### config.mk
export PLATFORM = asap7
export DESIGN_NAME = serial_nor_adder
export DESIGN_NICKNAME = d
export VERILOG_FILES = /design/src/rtl/serial_nor_adder.sv
export SDC_FILE = /design/constraint.sdc
export NUM_CORES = 1
export LEC_CHECK = 0
export ABC_AREA = 1
export BUFFER_PORTS_ARGS = -buffer_cell BUFx2_ASAP7_75t_R
export CAP_MARGIN = 20
export CORE_MARGIN = 2
export CORE_UTILIZATION = 58
export CORNER = WC
export CTS_CLUSTER_SIZE = 10
export DETAILED_ROUTE_END_ITERATION = 16
export GPL_ROUTABILITY_DRIVEN = 0
export PLACE_DENSITY = 0.82
export SYNTH_ARGS = -nofsm -noshare
export SYNTH_HDL_FRONTEND = slang
export SYNTH_SLANG_ARGS = --single-unit
### constraint.sdc
# times in ps, capacitances in fF
create_clock -name clk -period 350 [get_ports clk]
set_clock_uncertainty 10 [all_clocks]
set_input_delay 105 -clock clk [delete_from_list [all_inputs] [get_ports clk]]
set_output_delay 105 -clock clk [all_outputs]
set_load 1 [all_outputs]
### src/rtl/serial_nor_adder.sv
// Bit-serial adder: sequences two WIDTH-bit operands LSB-first through two
// cascaded NOR-only half-adder stages and a carry register, with valid/ready on both sides.
module serial_nor_adder #(
    parameter int WIDTH = 8
) (
    input  logic             clk,
    input  logic             rst_n,
    input  logic             in_valid,
    output logic             in_ready,
    input  logic [WIDTH-1:0] a,
    input  logic [WIDTH-1:0] b,
    input  logic             cin,
    output logic             out_valid,
    input  logic             out_ready,
    output logic [WIDTH-1:0] sum,
    output logic             cout,
    output logic             busy
);

    localparam int CNT_W = $clog2(WIDTH) + 1;

    localparam logic [1:0] IDLE  = 2'd0;
    localparam logic [1:0] SHIFT = 2'd1;
    localparam logic [1:0] DONE  = 2'd2;

    logic [1:0]       state_q, state_d;
    logic [WIDTH-1:0] a_q, a_d;
    logic [WIDTH-1:0] b_q, b_d;
    logic             c_q, c_d;
    logic [CNT_W-1:0] cnt_q, cnt_d;
    logic [WIDTH-1:0] acc_q, acc_d;
    logic [WIDTH-1:0] sum_q, sum_d;
    logic             cout_q, cout_d;

    logic [1:0]       ha1, ha2;
    logic             carry_next;
    logic [WIDTH-1:0] acc_shift;

    function automatic logic nor2(input logic x, input logic y);
        return ~(x | y);
    endfunction

    // Half adder built only from NOR gates; returns {carry, sum}.
    function automatic logic [1:0] half_add(input logic x, input logic y);
        logic n1, n2, n3, xn, s, c;
        n1 = nor2(x, y);
        n2 = nor2(x, n1);
        n3 = nor2(y, n1);
        xn = nor2(n2, n3);
        s  = nor2(xn, xn);
        c  = nor2(nor2(x, x), nor2(y, y));
        return {c, s};
    endfunction

    always_comb begin
        ha1        = half_add(a_q[0], b_q[0]);
        ha2        = half_add(ha1[0], c_q);
        carry_next = ha1[1] | ha2[1];
        acc_shift  = (acc_q >> 1) | (WIDTH'(ha2[0]) << (WIDTH - 1));
    end

    always_comb begin
        state_d = state_q;
        a_d     = a_q;
        b_d     = b_q;
        c_d     = c_q;
        cnt_d   = cnt_q;
        acc_d   = acc_q;
        sum_d   = sum_q;
        cout_d  = cout_q;
        case (state_q)
            IDLE: begin
                if (in_valid) begin
                    a_d     = a;
                    b_d     = b;
                    c_d     = cin;
                    cnt_d   = '0;
                    acc_d   = '0;
                    state_d = SHIFT;
                end
            end
            SHIFT: begin
                a_d   = a_q >> 1;
                b_d   = b_q >> 1;
                c_d   = carry_next;
                acc_d = acc_shift;
                cnt_d = cnt_q + CNT_W'(1);
                // Output registers only update on the last bit, so sum/cout stay stable mid-operation.
                if (cnt_q == CNT_W'(WIDTH - 1)) begin
                    sum_d   = acc_shift;
                    cout_d  = carry_next;
                    state_d = DONE;
                end
            end
            DONE: begin
                if (out_ready) begin
                    state_d = IDLE;
                end
            end
            default: state_d = IDLE;
        endcase
    end

    always_ff @(posedge clk or negedge rst_n) begin
        if (!rst_n) begin
            state_q <= IDLE;
            a_q     <= '0;
            b_q     <= '0;
            c_q     <= 1'b0;
            cnt_q   <= '0;
            acc_q   <= '0;
            sum_q   <= '0;
            cout_q  <= 1'b0;
        end else begin
            state_q <= state_d;
            a_q     <= a_d;
            b_q     <= b_d;
            c_q     <= c_d;
            cnt_q   <= cnt_d;
            acc_q   <= acc_d;
            sum_q   <= sum_d;
            cout_q  <= cout_d;
        end
    end

    assign in_ready  = (state_q == IDLE);
    assign busy      = (state_q != IDLE);
    assign out_valid = (state_q == DONE);
    assign sum       = sum_q;
    assign cout      = cout_q;

endmodule

---- Yosys cells after proc, flatten, opt, wreduce, memory -nomap -nowiden ----
Index checks and enable logic that the tools add are counted.
W data, S select, Z words.
word-level totals
  register bits after elaboration ......... 40
  input port bits ......................... 21
  output and inout bits ................... 12
  logic and storage cells ................. 59
operators by class
  add/sub/neg operators ................... 1
  equality and inequality tests ........... 6
  muxes and demuxes ....................... 14
  bitwise operators ....................... 24
  reductions and logical operators ........ 6
operator list
  operator               count
  $pmux W8 S2            3
  $mux W8                3
  $not A1 Y1             12
  $or A1 B1 Y1           11
  $or A7 B8 Y8           1
  $pmux W4 S2            1
  $mux W2                3
  $pmux W2 S3            1
  $add A4 B1 Y4 const B  1
  $eq A4 B3 Y1 const B   1
  $mux W4                1
  $ne A2 B2 Y1 const B   2
  $reduce_and A2 Y1      2
  $reduce_bool A2 Y1     2
  $reduce_and A3 Y1      1
  $eq A2 B1 Y1 const B   1
  $eq A2 B2 Y1 const B   1
  $logic_not A2 Y1       1
  $ne A2 B1 Y1 const B   1
  $pmux W1 S2            1
  $mux W1                1

---- Depth between registers and ports, before layout ----
Gate-level depths: netlist of run 1.
  depth after elaboration ................. 12
  depth in mapped cells ................... 6
  mapped depth without buffers ............ 5

---- Worst setup path after synthesis of run 1 ----
No wires, ideal clock.
  path kind ............................... register to register
  start point ............................. register cnt_q[3]
  end point ............................... register cout_q, in the netlist cout
  setup time .............................. 37.1 ps
  arrival ................................. 267.2 ps
  required time ........................... 302.9 ps
  path slack .............................. 35.7 ps
  cell stages (with the launch flop) ...... 6
  path buffers ............................ 0
  period minus slack after synthesis ...... 314.3 ps
  cell sequence ........................... DFFASRHQNx1 > INVx1 > NOR2x1 > NAND2x1 > OAI21x1 > NAND2x1
between the ends
  longest elaborated chain between the ends .. 2
RTL lines
  item                         RTL line  text
  start, declared              30        logic [CNT_W-1:0] cnt_q, cnt_d;
  start signal, assigned       119       cnt_q <= cnt_d;
  $eq A4 B3 Y1                 89        if (cnt_q == CNT_W'(WIDTH - 1)) begin
  $reduce_and A2 Y1 (no line)  -
  end signal, assigned         122       cout_q <= cout_d;
  end, declared                33        logic cout_q, cout_d;
Every way passes these cells.
A chain may end at the register's enable or synchronous reset.

---- Worst setup path after layout of run 1 ----
  start point ............................. register state_q[1]
  end point ............................... output out_valid
between the ends
  longest elaborated chain between the ends .. 1
RTL lines
  item                    RTL line  text
  start, declared         26        logic [1:0] state_q, state_d;
  start signal, assigned  115       state_q <= state_d;
  $eq A2 B2 Y1            128       assign out_valid = (state_q == DONE);
  end, declared           13        output logic out_valid,
Every way passes these cells.

==> results of run 1 <==
[registers in the layout, summed over array words and instances, names as in the netlist]
register / count
a_q: 8
b_q: 8
sum: 8
acc_q: 7
cnt_q: 4
state_q: 2
c_q: 1
cout: 1
[Yosys cell counts (2+ instances only)]
master and n:
INVx1_ASAP7_75t_R 27, NAND3x1_ASAP7_75t_R 9, NAND2x2_ASAP7_75t_R 2, AOI21x1_ASAP7_75t_R 16, NAND2x1_ASAP7_75t_R 29, NOR2x1_ASAP7_75t_R 35, AO22x1_ASAP7_75t_R 10, DFFASRHQNx1_ASAP7_75t_R 39
BUFx2_ASAP7_75t_R 4, AND2x2_ASAP7_75t_R 16, AO21x1_ASAP7_75t_R 2, BUFx6f_ASAP7_75t_R 2, INVx2_ASAP7_75t_R 3, OAI21x1_ASAP7_75t_R 11, BUFx3_ASAP7_75t_R 4
[layout make-up]
type | count | area share
well taps | 52 | 0.03678
inverters | 30 | 0.03359
multi-input cells | 137 | 0.3483
tie cells | 39 | 0.04137
clock buffers | 6 | 0.01061
clock inverters | 2 | 0.003536
repair buffers | 72 | 0.1673
flip-flops and latches | 39 | 0.3586
[logic make-up (layout without fill, tap and decap cells)]
| kind of cell | count (synthesis) | after routing | synth area share |
|---|---|---|---|
| buffers and inverters | 41 | 110 | 0.07664 |
| xor gates and xnor gates | 1 | 1 | 0.005109 |
| and+or+nand+nor | 94 | 95 | 0.2884 |
| other | 1 | 39 | 0.001393 |
| adders and majority gates | 1 | 1 | 0.006503 |
| AOI/OAI and AO/OA | 40 | 40 | 0.1510 |
| DFF | 39 | 39 | 0.4710 |
[worst max-delay path: stages, from the launching register on]
cell and delay, ps:
DFFASRHQNx1_ASAP7_75t_R 117, BUFx3_ASAP7_75t_R 43, NOR2x1_ASAP7_75t_R 18, BUFx3_ASAP7_75t_R 27
[stage by stage]
stage | setup WS, ps | instances | total power [W] | hold WS [ps] | cell area [um2]
6_report | -48.74 | 377 | 0.0005973 | 18.13 | 41.23
5_1_grt | -57.80 | 377 | 0.0006215 | 15.61 | 41.23
4_1_cts | -49.14 | 368 | 0.0005752 | 19.98 | 40.20
3_5_place_dp | 7.626 | 341 | 0.0004794 | 86.38 | 37.19
3_3_place_gp | 13.87 | 341 | 0.0004746 | 85.31 | 37.19
2_1_floorplan | 35.67 | 255 | 0.0004313 | 66.75 | 33.05
[metal layers]
| layer | up-vias | part of all wire |
|---|---|---|
| M1 | 843 | - |
| M2 | 1208 | 0.35 |
| M3 | 133 | 0.53 |
| M4 | 29 | 0.090 |
| M5 | 0 | 0.036 |
| M6 | 0 | 0 |
| M7 | - | 0 |
[power by group through the flow]
| stage | clock, W | sequential, W | combinational, W |
|---|---|---|---|
| 2_1_floorplan | 0 | 0.000191 | 0.000240 |
| 3_3_place_gp | 0 | 0.000193 | 0.000281 |
| 3_5_place_dp | 0 | 0.000194 | 0.000285 |
| 4_1_cts | 0.0000502 | 0.000192 | 0.000333 |
| 5_1_grt | 0.0000538 | 0.000195 | 0.000373 |
| 6_report | 0.0000500 | 0.000192 | 0.000355 |
[path summary, 6_finish.rpt]
| path | endpoint | slack [ps] | depth (start not counted) |
|---|---|---|---|
| hold / removal | sum[3] | 18 | 1 |
| max in group asynchronous | sum[1] | 199 | 2 |
| min in group clk | b_q[7] | 34 | 2 |
| setup / recovery | out_valid | -49 | 3 |
| hold reg to reg | c_q | 93 | 2 |
| setup reg to reg | a_q[1] | -11 | 7 |
[cells in the final DEF, fill, tap and decap left out, types with 2 or more instances in the layout]
master | netlist | routed
BUFx12f_ASAP7_75t_R | 0 | 3
INVx3_ASAP7_75t_R | 0 | 2
DFFASRHQNx1_ASAP7_75t_R | 39 | 39
OAI21x1_ASAP7_75t_R | 11 | 11
BUFx2_ASAP7_75t_R | 4 | 47
NOR2x2_ASAP7_75t_R | 1 | 3
INVx1_ASAP7_75t_R | 27 | 25
TIEHIx1_ASAP7_75t_R | 1 | 39
NAND2x1_ASAP7_75t_R | 29 | 30
NAND2x2_ASAP7_75t_R | 2 | 2
AND2x2_ASAP7_75t_R | 16 | 16
BUFx3_ASAP7_75t_R | 4 | 16
AOI21x1_ASAP7_75t_R | 16 | 16
INVx2_ASAP7_75t_R | 3 | 5
NAND3x1_ASAP7_75t_R | 9 | 9
AO22x1_ASAP7_75t_R | 10 | 10
BUFx6f_ASAP7_75t_R | 2 | 11
NOR2x1_ASAP7_75t_R | 35 | 33
AO21x1_ASAP7_75t_R | 2 | 2
[what timing repair did]
item / in CTS / in global routing
pin swaps: 2 / 4
setup buffers: 15 / 6
resized for setup: 25 / 17
setup endpoints to repair: 18 / 49
cloned: 5 / 4
hold endpoints to repair: 0 / 0
==> metrics.txt, run 1 <==
# TYPE chip_impl_metric gauge
chip_impl_info{name="result_of_the_run",value="complete, but fails checks"} 1
chip_impl_info{name="failing_checks",value="setup timing"} 1
chip_impl_metric{name="switching_share",unit=""} 0.4127
chip_impl_metric{name="power_frac_seq",unit=""} 0.321
chip_impl_metric{name="drtPass1Iterations",unit=""} 4
chip_impl_metric{name="place.detailed.hpwl",unit="um"} 421.2
chip_impl_metric{name="portBuffers",unit=""} 32
chip_impl_metric{name="layout.filler_cells",unit=""} 257
chip_impl_metric{name="multi_input_comb_area",unit="um2"} 14.36
chip_impl_metric{name="grt_remaining_overflow",unit=""} 0
chip_impl_metric{name="timing.critical_path.required",unit="ps"} 235
chip_impl_metric{name="m4RoutedLength",unit="um"} 55
chip_impl_metric{name="hold_buffers",unit=""} 0
chip_impl_metric{name="count_of_endpoints_failing_hold_in_the_final_timing_report",unit=""} 0
chip_impl_metric{name="ys_ff_latch",unit=""} 39
chip_impl_info{name="grt_most_used_layer",value="M3"} 1
chip_impl_metric{name="floorplan.die.width",unit="um"} 11.36
chip_impl_metric{name="slew_viol_final",unit=""} 0
chip_impl_metric{name="net_switching_component_of_the_power",unit="W"} 0.0002465
chip_impl_metric{name="syn_inst",unit=""} 217
chip_impl_metric{name="transition_time_at_the_pin_with_the_least_slew_margin",unit="ps"} 129.7
chip_impl_metric{name="cap_viol_max_count",unit=""} 0
chip_impl_info{name="hp-class",value="primary input to async pin"} 1
chip_impl_metric{name="irDropWorstVdd",unit="mV"} 4.116
chip_impl_metric{name="fmaxAchievable",unit="MHz"} 2508
chip_impl_info{name="timing.critical_path.from_type",value="flop"} 1
chip_impl_metric{name="yosysSeqAreaShare",unit=""} 0.4710
chip_impl_metric{name="finalCoreUtilization",unit=""} 0.8057
chip_impl_metric{name="design.die.area",unit="um2"} 129.0
chip_impl_metric{name="finalWirelength",unit="um"} 614
chip_impl_info{name="ctsRootBufferMaster",value="BUFx2_ASAP7_75t_R"} 1
chip_impl_metric{name="wl_per_cell",unit="um"} 1.629
chip_impl_metric{name="placementRows",unit=""} 26
chip_impl_metric{name="gr-usage-m4",unit=""} 0.01934
chip_impl_metric{name="areaGrowthSynthToFinish",unit="%"} 31.35
chip_impl_metric{name="total_negative_slack_for_setup_checks",unit="ps"} -219.9
chip_impl_metric{name="antenna-diode-count",unit=""} 0
chip_impl_metric{name="die_h",unit="um"} 11.36
chip_impl_metric{name="fin_crit_sh",unit=""} 1.139
chip_impl_info{name="r2r-start",value="state_q[1]"} 1
chip_impl_metric{name="clk_pin_slew_worst_paths",unit="ps"} 61
chip_impl_metric{name="yosysWarningCount",unit=""} 1
chip_impl_metric{name="cell_internal_pwr",unit="W"} 0.0003504
chip_impl_info{name="cp-end-kind",value="output port"} 1
chip_impl_info{name="synthFlopType",value="DFFASRHQNx1_ASAP7_75t_R"} 1
chip_impl_metric{name="share_comb_of_total_power",unit=""} 0.595
chip_impl_metric{name="maximum_number_of_pins_on_one_net_before_global_route_repair",unit=""} 19
chip_impl_metric{name="area.sequential",unit="um2"} 14.78
chip_impl_metric{name="ios",unit=""} 33
chip_impl_metric{name="final_layout_size_suffix_gt1_frac",unit=""} 0.3323
chip_impl_metric{name="remaining_drcs",unit=""} 0
chip_impl_metric{name="initial_utilization",unit=""} 0.6134
chip_impl_metric{name="nNetsFinal",unit=""} 346
chip_impl_metric{name="clockBufferDepth",unit=""} 2
chip_impl_metric{name="synthesis.area",unit="um2"} 31.39
chip_impl_metric{name="floorplan.core_area",unit="um2"} 51.18
chip_impl_metric{name="first_global_vias",unit=""} 2046
chip_impl_metric{name="yosys.area.top_type_share",unit=""} 0.4710
chip_impl_metric{name="detail_route.iter0.violations",unit=""} 60
chip_impl_metric{name="clock_latency",unit="ps"} 80
chip_impl_metric{name="routed-via-count",unit=""} 2213
chip_impl_info{name="grt_setup_unrepaired",value="yes"} 1
chip_impl_metric{name="global_route.usage.total",unit=""} 0.05910
chip_impl_info{name="cp-startpoint",value="state_q[1]"} 1
chip_impl_metric{name="worst_slack",unit="ps"} -48.74
chip_impl_metric{name="pwr-share-clk",unit=""} 0.084
chip_impl_metric{name="clkSinkCount",unit=""} 39
chip_impl_info{name="netlist.top_cell.by_area",value="DFFASRHQNx1_ASAP7_75t_R"} 1
chip_impl_metric{name="route.detailed.vias_per_inst",unit=""} 5.870
chip_impl_metric{name="power_density",unit="nW/um2"} 14490
chip_impl_metric{name="grt_first_pass_wirelength",unit="um"} 980
chip_impl_info{name="yosys-top-cells-area",value="DFFASRHQNx1_ASAP7_75t_R, NOR2x1_ASAP7_75t_R, NAND2x1_ASAP7_75t_R, AOI21x1_ASAP7_75t_R, NAND3x1_ASAP7_75t_R"} 1
chip_impl_metric{name="h-tree-depth",unit=""} 2
chip_impl_metric{name="timing.critical_path.fanout_max",unit=""} 3
chip_impl_info{name="cts_tree",value="done"} 1
chip_impl_metric{name="route.layer.m2.wl",unit="um"} 212
chip_impl_metric{name="postSynth.asyncResetShare",unit=""} 1.000
chip_impl_metric{name="numCtsBuffers",unit=""} 5
chip_impl_metric{name="worst-endpoint-arrival",unit="ps"} 284
chip_impl_metric{name="finalSetupViolations",unit=""} 20
chip_impl_metric{name="synth.lib_cells_used.distinct",unit=""} 23
chip_impl_info{name="criticalPathCategory",value="flop to output port"} 1
chip_impl_metric{name="worst_slew_margin_rel",unit=""} 0.5947
chip_impl_metric{name="postRouteAntennaNets",unit=""} 0
chip_impl_metric{name="cellLeakagePower",unit="nW"} 419.9
chip_impl_metric{name="grtUsagem2",unit=""} 0.1208
chip_impl_metric{name="grt_util_m3",unit=""} 0.1301
chip_impl_metric{name="m3_wirelength",unit="um"} 323
chip_impl_metric{name="min_period",unit="ps"} 398.7
chip_impl_metric{name="post_synth.cell_area_avg",unit="um2"} 0.1447
No activity file was read; power rests on OpenSTA's default activity.
==> inputs of run 2 (changes only) <==
Settings changed: CORE_UTILIZATION 58 to 59, CTS_BUF_LIST set to BUFx8_ASAP7_75t_R, PLACE_DENSITY 0.82 to 0.83.
==> metrics.txt, run 2 (synthesized netlist as in run 1, its figures left out) <==
# TYPE chip_impl_metric gauge
chip_impl_metric{name="min_period",unit="ps"} 372.7
chip_impl_metric{name="clock_latency",unit="ps"} 68
chip_impl_metric{name="worst-endpoint-arrival",unit="ps"} 258
chip_impl_metric{name="floorplan.core_area",unit="um2"} 50.80
chip_impl_metric{name="clk_pin_slew_worst_paths",unit="ps"} 24
chip_impl_metric{name="grt_remaining_overflow",unit=""} 0
chip_impl_metric{name="final_layout_size_suffix_gt1_frac",unit=""} 0.2667
chip_impl_metric{name="global_route.usage.total",unit=""} 0.05415
chip_impl_info{name="result_of_the_run",value="complete, but fails checks"} 1
chip_impl_metric{name="slew_viol_final",unit=""} 0
chip_impl_info{name="r2r-start",value="state_q[1]"} 1
chip_impl_metric{name="portBuffers",unit=""} 32
chip_impl_metric{name="cellLeakagePower",unit="nW"} 365.3
chip_impl_metric{name="first_global_vias",unit=""} 1980
chip_impl_metric{name="die_h",unit="um"} 11.29
chip_impl_metric{name="cap_viol_max_count",unit=""} 0
chip_impl_metric{name="count_of_endpoints_failing_hold_in_the_final_timing_report",unit=""} 0
chip_impl_metric{name="timing.critical_path.fanout_max",unit=""} 3
chip_impl_metric{name="finalWirelength",unit="um"} 561
chip_impl_metric{name="floorplan.die.width",unit="um"} 11.29
chip_impl_info{name="cpMaxStageDelayCell",value="DFFASRHQNx1_ASAP7_75t_R"} 1
chip_impl_metric{name="postRouteAntennaNets",unit=""} 0
chip_impl_metric{name="max_stage_delay",unit="ps"} 105
chip_impl_metric{name="transition_time_at_the_pin_with_the_least_slew_margin",unit="ps"} 112.2
chip_impl_info{name="failing_checks",value="setup timing"} 1
chip_impl_metric{name="worst_slew_margin_rel",unit=""} 0.6495
chip_impl_metric{name="placementRows",unit=""} 26
chip_impl_metric{name="clkSinkCount",unit=""} 39
chip_impl_metric{name="grt_first_pass_wirelength",unit="um"} 884
chip_impl_metric{name="clockBufferDepth",unit=""} 2
chip_impl_metric{name="fin_crit_sh",unit=""} 1.065
chip_impl_metric{name="routed-via-count",unit=""} 2025
chip_impl_metric{name="antenna-diode-count",unit=""} 0
chip_impl_metric{name="wl_per_cell",unit="um"} 1.594
chip_impl_metric{name="detail_route.iter0.violations",unit=""} 63
chip_impl_metric{name="initial_utilization",unit=""} 0.6180
chip_impl_metric{name="areaGrowthSynthToFinish",unit="%"} 25.17
chip_impl_info{name="ctsRootBufferMaster",value="BUFx8_ASAP7_75t_R"} 1
chip_impl_metric{name="nNetsFinal",unit=""} 321
chip_impl_metric{name="ios",unit=""} 33
chip_impl_metric{name="fmaxAchievable",unit="MHz"} 2683
chip_impl_metric{name="worst_slack",unit="ps"} -22.74
chip_impl_info{name="final_cell_mix",value="DFFASRHQNx1_ASAP7_75t_R, TIEHIx1_ASAP7_75t_R, NOR2x1_ASAP7_75t_R, BUFx2_ASAP7_75t_R, NAND2x1_ASAP7_75t_R"} 1
chip_impl_metric{name="route.detailed.vias_per_inst",unit=""} 5.753
chip_impl_info{name="critical_path.reg2reg.endpoint",value="sum[2]"} 1
chip_impl_info{name="hp-class",value="primary input to async pin"} 1
chip_impl_metric{name="place.detailed.hpwl",unit="um"} 410.3
chip_impl_info{name="cts_tree",value="done"} 1
chip_impl_info{name="criticalPathCategory",value="flop to output port"} 1
chip_impl_metric{name="remaining_drcs",unit=""} 0
chip_impl_metric{name="numCtsBuffers",unit=""} 5
chip_impl_info{name="timing.critical_path.from_type",value="flop"} 1
chip_impl_metric{name="irDropWorstVdd",unit="mV"} 3.523
chip_impl_metric{name="flop_to_flop_setup_slack",unit="ps"} 5
chip_impl_metric{name="timing.critical_path.required",unit="ps"} 235
chip_impl_metric{name="maximum_number_of_pins_on_one_net_before_global_route_repair",unit=""} 40
chip_impl_metric{name="timing.reg2reg.worst_path_depth",unit=""} 6
chip_impl_metric{name="hold_buffers",unit=""} 0
chip_impl_info{name="grt_setup_unrepaired",value="yes"} 1
chip_impl_metric{name="design.die.area",unit="um2"} 127.6
chip_impl_metric{name="h-tree-depth",unit=""} 2
chip_impl_metric{name="fin_total_pwr",unit="W"} 0.0005885
chip_impl_metric{name="power_density",unit="nW/um2"} 14980
chip_impl_info{name="cp-end-kind",value="output port"} 1
chip_impl_metric{name="finalSetupViolations",unit=""} 3
chip_impl_info{name="cp_cell_sequence",value="AND2x2 > INVx1 > BUFx3"} 1
chip_impl_metric{name="drtPass1Iterations",unit=""} 4
chip_impl_metric{name="whs",unit="ps"} 48.58
## run 2: cell types whose count changed in the layout (fill, tap and decap cells not counted), sizes merged
cell	previous run	this run
NAND2	32	31
INV	32	33
BUF	78	53
## run 2: worst max path at each step
stage | slack (ps) | end | from
6_report | -23 | busy | state_q[0]
5_1_grt | -32 | busy | state_q[0]
4_1_cts | -26 | busy | state_q[0]
3_5_place_dp | 17 | b_q[1] | state_q[0]
3_3_place_gp | 22 | out_valid | state_q[1]
2_1_floorplan | 36 | cout | cnt_q[3]
## run 2: stage by stage
stage / area (um2) / setup TNS [ps] / util / cells / worst slack (ps)
2_1_floorplan: 33.05 / 0 / - / 255 / 35.67
3_3_place_gp: 36.95 / 0 / 0.7273 / 337 / 22.08
3_5_place_dp: 36.95 / 0 / 0.7273 / 337 / 16.73
4_1_cts: 38.27 / -64.31 / 0.7534 / 347 / -25.53
5_1_grt: 39.29 / -88.85 / 0.7735 / 352 / -31.88
6_report: 39.29 / -56.61 / 0.7735 / 352 / -22.74
## run 2: what timing repair did
action	4_1_cts	5_1_grt
setup buffers	2	4
endpoints found under the setup margin	3	33
gates cloned	0	1
resized for setup	4	13
pin swaps	1	2
## run 2: layer usage
layer	up-vias	GRT usage	routed length [um]
M6	0	0	0
M2	1096	0.1007	188
M7	-	0	0
M3	111	0.1180	294
M4	26	0.02021	45
M5	0	0.02342	32
M1	792	-	-
## run 2: worst max-delay path: cells and delay by family (launching register included)
family / cells / cell delay [ps]
AND/OR/NAND/NOR: 1 / 47
flip-flops: 1 / 105
buffers and inverters: 2 / 38
## run 2: final cells by class
cell class                      instances  area, um2
Multi-Input combinational cell        136      14.16
Clock buffer                            5     0.8748
Tap cell                               52      1.516
Fill cell                             238      11.50
Sequential cell                        39      14.78
Tie cell                               39      1.706
Inverter                               30      1.385
Timing Repair Buffer                   48      4.636
Clock inverter                          3     0.2333
## run 2: power by group
part | leakage [nW] | switching, W | internal, W | total, W
combinational | 259 | 0.000175 | 0.000140 | 0.000316
sequential | 86.7 | 0.0000263 | 0.000168 | 0.000195
clock | 20.0 | 0.0000372 | 0.0000410 | 0.0000782
total | 365 | 0.000238 | 0.000350 | 0.000589
